--- config.mk ---
export PLATFORM = asap7
export DESIGN_NAME = mem_access_ctrl
export DESIGN_NICKNAME = d
export VERILOG_FILES = /design/src/rtl/mem_ctrl_pkg.sv /design/src/rtl/load_align_ext.sv /design/src/rtl/mem_access_ctrl.sv
export SDC_FILE = /design/constraint.sdc
export NUM_CORES = 1
export LEC_CHECK = 0
export ABC_AREA = 1
export ABC_CLOCK_PERIOD_IN_PS = 370
export BUFFER_PORTS_ARGS = -buffer_cell BUFx3_ASAP7_75t_R
export CORE_MARGIN = 1.5
export CORE_UTILIZATION = 30
export CORNER = TC
export CTS_CLUSTER_DIAMETER = 40
export DETAILED_ROUTE_END_ITERATION = 12
export GPL_ROUTABILITY_DRIVEN = 0
export PLACE_DENSITY = 0.56
export RECOVER_POWER = 25
export SKIP_LAST_GASP = 1
export SYNTH_ARGS = -nofsm -noshare
export SYNTH_HDL_FRONTEND = slang
export SYNTH_SLANG_ARGS = --single-unit
--- constraint.sdc ---
# times in ps, capacitances in fF
create_clock -name clk -period 370 [get_ports clk]
set_input_delay 0 -clock clk [delete_from_list [all_inputs] [get_ports clk]]
set_output_delay 0 -clock clk [all_outputs]
set_load 5 [all_outputs]
--- src/rtl/mem_ctrl_pkg.sv ---
// Shared encodings and store/alignment helpers for the data-memory access controller.
package mem_ctrl_pkg;

  // Load operation codes (req_ld_op)
  localparam logic [2:0] LD_W  = 3'b000;
  localparam logic [2:0] LD_BU = 3'b001;
  localparam logic [2:0] LD_B  = 3'b010;
  localparam logic [2:0] LD_HU = 3'b011;
  localparam logic [2:0] LD_H  = 3'b100;

  // Store size codes (req_st_size)
  localparam logic [1:0] ST_W = 2'b00;
  localparam logic [1:0] ST_H = 2'b01;
  localparam logic [1:0] ST_B = 2'b10;

  // Controller state encoding
  typedef enum logic [1:0] {
    IDLE = 2'b00,
    WAIT = 2'b01,
    RESP = 2'b10
  } state_t;

  // Load codes above LD_H and store size 11 have no meaning.
  function automatic logic op_illegal(input logic we, input logic [2:0] ld_op,
                                      input logic [1:0] st_size);
    logic bad;
    bad = 1'b0;
    if (we) begin
      bad = (st_size == 2'b11);
    end else begin
      bad = (ld_op > LD_H);
    end
    return bad;
  endfunction

  // Words need addr[1:0]==0, halfwords need addr[0]==0, bytes are always aligned.
  function automatic logic misaligned(input logic we, input logic [2:0] ld_op,
                                      input logic [1:0] st_size, input logic [1:0] lo);
    logic mis;
    mis = 1'b0;
    if (we) begin
      case (st_size)
        ST_W:    mis = (lo != 2'b00);
        ST_H:    mis = lo[0];
        default: mis = 1'b0;
      endcase
    end else begin
      case (ld_op)
        LD_W:         mis = (lo != 2'b00);
        LD_HU, LD_H:  mis = lo[0];
        default:      mis = 1'b0;
      endcase
    end
    return mis;
  endfunction

  // Byte enables for a store of the given size at the given byte offset.
  function automatic logic [3:0] store_be(input logic [1:0] st_size, input logic [1:0] lo);
    logic [3:0] be;
    be = 4'b0000;
    case (st_size)
      ST_W:    be = 4'b1111;
      ST_H:    be = lo[1] ? 4'b1100 : 4'b0011;
      ST_B:    be = 4'b0001 << lo;
      default: be = 4'b0000;
    endcase
    return be;
  endfunction

  // Replicate the right-justified store data into every lane so the enables pick the right one.
  function automatic logic [31:0] store_lanes(input logic [1:0] st_size, input logic [31:0] wdata);
    logic [31:0] lanes;
    lanes = 32'h0000_0000;
    case (st_size)
      ST_W:    lanes = wdata;
      ST_H:    lanes = {2{wdata[15:0]}};
      ST_B:    lanes = {4{wdata[7:0]}};
      default: lanes = 32'h0000_0000;
    endcase
    return lanes;
  endfunction

endpackage

--- src/rtl/load_align_ext.sv ---
// Selects the addressed byte/halfword lane of a read word and zero/sign-extends it.
module load_align_ext
  import mem_ctrl_pkg::*;
(
  input  logic [31:0] word,
  input  logic [1:0]  lo,
  input  logic [2:0]  ld_op,
  output logic [31:0] data
);

  logic [7:0]  byte_sel;
  logic [15:0] half_sel;

  // Lane selection: byte by lo[1:0], halfword by lo[1].
  always_comb begin
    byte_sel = 8'h00;
    case (lo)
      2'b00:   byte_sel = word[7:0];
      2'b01:   byte_sel = word[15:8];
      2'b10:   byte_sel = word[23:16];
      2'b11:   byte_sel = word[31:24];
      default: byte_sel = 8'h00;
    endcase
    if (lo[1]) begin
      half_sel = word[31:16];
    end else begin
      half_sel = word[15:0];
    end
  end

  // Extension according to the load operation; illegal codes yield zero.
  always_comb begin
    data = 32'h0000_0000;
    case (ld_op)
      LD_W:    data = word;
      LD_BU:   data = {24'h00_0000, byte_sel};
      LD_B:    data = {{24{byte_sel[7]}}, byte_sel};
      LD_HU:   data = {16'h0000, half_sel};
      LD_H:    data = {{16{half_sel[15]}}, half_sel};
      default: data = 32'h0000_0000;
    endcase
  end

endmodule

--- src/rtl/mem_access_ctrl.sv ---
// Sequences single MEM-stage loads/stores onto a handshaked data memory with timeout.
module mem_access_ctrl
  import mem_ctrl_pkg::*;
#(
  parameter int TIMEOUT = 16,
  parameter int CNT_W   = 5
) (
  input  logic        clk,
  input  logic        rst_n,
  input  logic        req_valid,
  output logic        req_ready,
  input  logic        req_we,
  input  logic [31:0] req_addr,
  input  logic [31:0] req_wdata,
  input  logic [2:0]  req_ld_op,
  input  logic [1:0]  req_st_size,
  output logic        resp_valid,
  output logic [31:0] resp_rdata,
  output logic        resp_err,
  output logic        busy,
  output logic        mem_req,
  output logic        mem_we,
  output logic [31:0] mem_addr,
  output logic [3:0]  mem_be,
  output logic [31:0] mem_wdata,
  input  logic        mem_ack,
  input  logic [31:0] mem_rdata
);

  localparam logic [CNT_W-1:0] CNT_LAST = CNT_W'(TIMEOUT - 1);
  localparam logic [CNT_W-1:0] CNT_ONE  = CNT_W'(1);

  state_t           state_r;
  logic [CNT_W-1:0] cnt_r;
  logic [2:0]       ld_op_r;
  logic [1:0]       addr_lo_r;

  logic             req_bad_s;
  logic [3:0]       req_be_s;
  logic [31:0]      req_lanes_s;
  logic [31:0]      ext_data_s;

  // Request decode: rejection reason, byte enables and replicated store data.
  always_comb begin
    req_bad_s = op_illegal(req_we, req_ld_op, req_st_size) |
                misaligned(req_we, req_ld_op, req_st_size, req_addr[1:0]);
    if (req_we) begin
      req_be_s    = store_be(req_st_size, req_addr[1:0]);
      req_lanes_s = store_lanes(req_st_size, req_wdata);
    end else begin
      req_be_s    = 4'b1111;
      req_lanes_s = 32'h0000_0000;
    end
  end

  // Extension of the returned word uses the lane/op captured at accept time.
  load_align_ext u_load_align_ext (
    .word  (mem_rdata),
    .lo    (addr_lo_r),
    .ld_op (ld_op_r),
    .data  (ext_data_s)
  );

  // Transaction FSM with timeout counter; every output is a register.
  always_ff @(posedge clk or negedge rst_n) begin
    if (!rst_n) begin
      state_r    <= IDLE;
      cnt_r      <= '0;
      ld_op_r    <= 3'b000;
      addr_lo_r  <= 2'b00;
      req_ready  <= 1'b1;
      busy       <= 1'b0;
      resp_valid <= 1'b0;
      resp_rdata <= 32'h0000_0000;
      resp_err   <= 1'b0;
      mem_req    <= 1'b0;
      mem_we     <= 1'b0;
      mem_addr   <= 32'h0000_0000;
      mem_be     <= 4'b0000;
      mem_wdata  <= 32'h0000_0000;
    end else begin
      case (state_r)
        IDLE: begin
          if (req_valid) begin
            ld_op_r   <= req_ld_op;
            addr_lo_r <= req_addr[1:0];
            req_ready <= 1'b0;
            busy      <= 1'b1;
            if (req_bad_s) begin
              // Rejected requests never reach the memory port.
              state_r    <= RESP;
              resp_valid <= 1'b1;
              resp_err   <= 1'b1;
              resp_rdata <= 32'h0000_0000;
            end else begin
              state_r   <= WAIT;
              cnt_r     <= '0;
              mem_req   <= 1'b1;
              mem_we    <= req_we;
              mem_addr  <= {req_addr[31:2], 2'b00};
              mem_be    <= req_be_s;
              mem_wdata <= req_lanes_s;
            end
          end else begin
            req_ready <= 1'b1;
            busy      <= 1'b0;
          end
        end
        WAIT: begin
          if (mem_ack) begin
            state_r    <= RESP;
            mem_req    <= 1'b0;
            resp_valid <= 1'b1;
            resp_err   <= 1'b0;
            resp_rdata <= mem_we ? 32'h0000_0000 : ext_data_s;
          end else if (cnt_r == CNT_LAST) begin
            state_r    <= RESP;
            mem_req    <= 1'b0;
            resp_valid <= 1'b1;
            resp_err   <= 1'b1;
            resp_rdata <= 32'h0000_0000;
          end else begin
            cnt_r <= cnt_r + CNT_ONE;
          end
        end
        RESP: begin
          // Single-cycle response pulse, then ready for the next request.
          state_r    <= IDLE;
          resp_valid <= 1'b0;
          resp_err   <= 1'b0;
          resp_rdata <= 32'h0000_0000;
          req_ready  <= 1'b1;
          busy       <= 1'b0;
        end
        default: begin
          state_r    <= IDLE;
          mem_req    <= 1'b0;
          resp_valid <= 1'b0;
          resp_err   <= 1'b0;
          resp_rdata <= 32'h0000_0000;
          req_ready  <= 1'b1;
          busy       <= 1'b0;
        end
      endcase
    end
  end

endmodule

Word-level counts from Yosys, hierarchy flattened
Cells that the tools add are included.

operators by class
  shift operators = 1
  order comparisons = 1
  bitwise operators = 3
  $add $sub $neg = 1
  reductions and logical operators = 14
  eq/ne operators = 21
  mux-type cells = 44

operator list
  kind                                                 number
  2-to-1 mux 32 bit                                    6
  case mux 32 bit (5 select lines)                     1
  case mux 32 bit (3 select lines)                     1
  case mux 32 bit (2 select lines)                     1
  case mux 8 bit (4 select lines)                      1
  2-to-1 mux 5 bit                                     4
  2-to-1 mux 16 bit                                    1
  2-to-1 mux 1 bit                                     13
  case mux 1 bit (2 select lines)                      6
  case mux 4 bit (3 select lines)                      1
  equality test 2 bit, second input constant           5
  inequality test 2 bit, second input constant         5
  case mux 5 bit (2 select lines)                      1
  equality test 3 x 2 -> 1 bit, second input constant  3
  2-to-1 mux 2 bit                                     4
  2-to-1 mux 4 bit                                     2
  equality test 2 x 1 -> 1 bit, second input constant  3
  equality test 3 bit, second input constant           2
  logical NOT 2 bit                                    3
  logical NOT 3 bit                                    2
  AND reduction 3 bit                                  2
  adder 5 x 1 -> 5 bit, second input constant          1
  equality test 5 x 4 -> 1 bit, second input constant  1
  AND reduction 5 bit                                  1
  other kinds (12)                                     15

storage, ports and cells
  word-level logic and storage cells = 99
  input port bits = 106
  output and inout port bits = 106
  register bits = 116

Depth between registers and ports, before layout
  depth in word-level cells = 8
  mapped depth = 10
  depth with buffers taken out = 8

By module
A second synthesis with hierarchy kept.

unflattened totals
  cells, all modules = 935
  area total of the unflattened synthesis = 117.704 um^2

modules (own cells, without submodules)
  module           cells each  instances  seq. area each (um^2)  area an instance (um^2)
  mem_access_ctrl  764         1          43.973                 100.092
  load_align_ext   171         1          0.000                  17.613

Least setup slack after synthesis
Ideal clock, no wire load.

  kind = reg2reg
  start point = register state_r[1]
  end point = register resp_rdata[21]
  arrival = 280.4 ps
  stages on the path, launching flop included = 9
  library setup time = 26.9 ps
  path buffers = 2
  required time = 343.1 ps
  setup slack = 62.6 ps
  period minus slack after synthesis = 307.4 ps
  cell sequence = DFFASRHQNx1 -> INVx1 -> NOR2x1 -> AND3x1 -> OA21x2 -> BUFx3 -> BUFx2 -> OAI21x1 -> OAI21x1

between the ends
  word-level cells in the longest chain between the ends = 3
  elaborated cells between the ends (all ways) = 7
  those cells by class = eq/ne: 4; mux: 1; reduce/logical: 2

ends and longest elaborated chain
  what                                                                                    line                    source
  from (decl)                                                                             mem_access_ctrl.sv:33   state_t state_r;
  from (signal assigned)                                                                  mem_access_ctrl.sv:67   state_r <= IDLE;
  from (signal assigned)                                                                  mem_access_ctrl.sv:91   state_r <= RESP;
  from (signal assigned)                                                                  mem_access_ctrl.sv:96   state_r <= WAIT;
  equality test 2 x 1 -> 1 bit / logical NOT 2 bit (equally long branches)                mem_access_ctrl.sv:82   case (state_r)
  inequality test 3 bit (no source line) / inequality test 2 bit (equally long branches)  --
  AND reduction 3 bit (no source line)                                                    --
  to (signal assigned)                                                                    mem_access_ctrl.sv:115  resp_rdata <= mem_we ? 32'h0000_0000 : ext_data_s;
  to (decl)                                                                               mem_access_ctrl.sv:18   output logic [31:0] resp_rdata,

Several ways; a longest one is shown, not always the timed one.
A chain may end at the register's enable or synchronous reset.

Final worst setup path
  start point = register state_r[1]
  end point = register mem_addr[30]

between the ends
  word-level cells in the longest chain between the ends = 2

ends and longest elaborated chain
  what                                  line                    source
  logical NOT 2 bit                     mem_access_ctrl.sv:82
  AND reduction 3 bit (no source line)  --
  to (signal assigned)                  mem_access_ctrl.sv:100  mem_addr <= {req_addr[31:2], 2'b00};
  to (decl)                             mem_access_ctrl.sv:23   output logic [31:0] mem_addr,

Every way passes these cells.

==> impl_results.md <==
- Worst-Margin Slew: 257 ps
- Core area: 329 µm²
- Placed cell area: 126 µm²
- Num CTS Buffers: 17
- DIE AREA: 452 µm²
- Detailed Place HPWL: 2010 µm
- Port buffer count: 209
- Cell variety after synth: 32
- I/O pin cnt: 212
- Post-DRT Antenna Nets: 0
- Worst Path Max Fanout: 80
- CTS tree: done
- Final Max Slew Viols: 0
- Detailed Route WL: 2990 µm
- Gr usage total: 7.43%
- Area grow syn2layout: 61.5%
- CTS Sinks: 116
- First-pass GRT wire length: 4300 µm
- Slowest stage delay, CP: 76 ps
- Yosys warning total: 1
- PD cells: 13,800 nW/µm²
- Die width: 21.3 µm
- Crit-path most repeated cell: BUFx2
- Synthesized flop and latch total: 116
- Internal power: 1.29 mW
- Cell Area, Synth: 100 µm²
- Maximum VDD drop: 4200 µV
- Final setup viols: 7
- FMAX: 2640 MHz
- Die H: 21.3 µm
- Net Sw Frac: 42.2%
- Switching pwr: 0.942 mW
- Critical path class: reg -> reg
- Adder-cell share of the synthesized area: 0%
- Slew margin rel.: 19.7%
- XOR/XNOR Fraction of Synth Area: 0%
- Startpoint types: register
- Count of final hold-check violations: 0
- Overall power: 2.23 mW
- Post-Place Setup Slack: 63.3 ps
- Largest net degree at the start of global routing: 81
- Synth top area share: 43.9%
- DR pass1 iterations: 4
- Most frequent cells in the layout: BUFx2 (424), BUFx3 (220), INVx1 (163), OAI21x1 (143)
- Min Tclk post-route: 379 ps
- Failing checks: negative setup slack
- Rows: 67
- Crit path DAT: 454 ps
- Worst Path Required: 446 ps
- Lkg Pwr: 134 nW
- Clock share of power: 19.8%
- Seq pwr share: 25.9%
- Vias in the first global route: 8,284
- Starting DRT DRC Count: 144
- Register area share after synthesis: 43.9%
- H-tree depth: 4
- Gr ovfl total: 0
- CTS max path bufs: 2
- Combinational share of power: 54.3%
- Largest family of logic cells by synthesized area: compound AO/OA/AOI/OAI gates
- Post-synthesis cell count: 745
- Commonest non-fill, non-tap cell in the layout: BUFx2
- Tcrit/Tclk final: 102%
- Final WS setup: -8.62 ps
- Crit-path cells: AND3x1 -> INVx1 -> NOR3x2 -> BUFx24 -> NAND2x1 -> BUFx2 -> OAI21x1 -> BUFx2
- Routed WL per cell: 1.84 µm
- Worst Skew: 5.09 ps
- Compound-Gate Fraction of Synth Area: 27.4%
- Worst-path clk slew: 14 ps
- Slowest CP cell: DFFASRHQNx1
- DRC: 0
- Share of cells above drive strength 1: 49.2%
- Top post-synthesis cells by area: DFFASRHQNx1 (44%), OAI21x1 (17%), NAND2x1 (8.0%), INVx1 (7.1%), NOR2x1 (3.8%)
- Clk Latency, worst-skew pair: 84 ps
- Syn_area_per_cell: 0.134 µm²
- Vias: 9,489
- Antenna Diode Count: 0
- Number of max-cap violations: 0
- Status: finished, violations left
- Worst setup EP type: register
- Finished Cell Area: 162 µm²
- Area leader, netlist: DFFASRHQNx1
- Utilization after layout: 49.1%
- Simple-gate share of the synthesized area: 17.6%
- Root buf cell: BUFx4
- Vias per inst: 5.82
- Worst hold path type: in -> reg
- Initial Utilization: 30.4%
- Nets: 1,589
## state kept, by name (all words and copies together) (netlist names)
signal	count
mem_wdata	32
resp_rdata	32
mem_addr	30
cnt_r	5
mem_be	4
ld_op_r	3
addr_lo_r	2
state_r	2
busy	1
mem_req	1
mem_we	1
req_ready	1
resp_err	1
resp_valid	1
## through the flow
step | hold WS, ps | TNS, ps | cells
floorplan | -26.7 | 0 | 861
global placement | 23.8 | 0 | 1183
detailed placement | 24.0 | 0 | 1183
CTS | -45.3 | 0 | 1464
global route | 0.123 | -443 | 1630
finish | 2.13 | -18.6 | 1630
## critical path, delay by kind of cell, from the launching register on
kind | cells | cell delay (ps)
compound gates | 1 | 10
buf+inv | 4 | 114
flops | 1 | 76
simple gates | 3 | 104
## timing repair
item,in CTS,in global routing
setup buffers,0,2
hold buffers,249,164
gates resized for setup,0,3
endpoints found under the hold margin,165,62
setup endpoints to repair,0,16
## final cells by class
cell class	count	area [µm²]
Clock buffer	32	5.42
Tap cell	134	3.91
Timing Repair Buffer	641	50.5
Tie cell	118	5.16
Sequential cell	116	44.0
Inverter	166	7.32
Fill cell	1681	168
Multi-Input combinational cell	423	45.3
## power by group through the flow
stage	Combinational, mW	Sequential (mW)	Clock, mW
after global placement	1.02	0.584	0
final	1.21	0.579	0.441
after global routing	1.26	0.588	0.460
after floorplan	0.747	0.570	0
after detailed placement	1.02	0.585	0
after CTS	1.15	0.580	0.447
## cell usage after synthesis
cell,n
DFFASRHQNx1,116
AOI21x1,19
INVx2,2
NOR2x2,2
OR3x1,8
OAI22x1,15
BUFx3,11
AOI221x1,1
BUFx4f,2
AOI22x1,8
TIELOx1,1
AO21x1,23
OAI21x1,143
NAND2x2,3
AND3x1,6
INVx3,1
AND2x2,21
NAND3x2,1
AO32x1,1
NAND3x1,6
NOR3x2,1
BUFx2,17
NAND2x1,91
TIEHIx1,1
AND2x4,1
NOR3x1,2
OA211x2,7
OR4x2,1
BUFx6f,8
NOR2x1,43
INVx1,163
OA21x2,20
## per-layer routing
layer,vias to the layer above,track usage (%),wire (µm)
M1,3693,-,-
M2,5141,15.9,1070
M3,529,14.7,1490
M4,126,3.55,324
M5,0,2.13,109
M6,0,0,0
M7,-,0,0
## kinds of logic (layout without fill, tap and decap cells)
kind of cell / Yosys count / count (layout)
buf+inv: 204 / 839
simple gates: 186 / 186
flops: 116 / 116
other cells: 2 / 118
compound gates: 237 / 237
## final timing paths
kind	startpoint	to	slack, ps	cells after the start
setup / recovery	state_r[1]	mem_addr[30]	-9	8
hold / removal	req_addr[13]	mem_addr[13]	2	7
setup reg to reg	state_r[1]	mem_addr[30]	-9	8
hold reg to reg	resp_rdata[19]	resp_rdata[19]	56	1
max in group asynchronous	rst_n	req_ready	230	5
min in group asynchronous	rst_n	resp_rdata[1]	8	6
(Power assumes the default switching activity.)
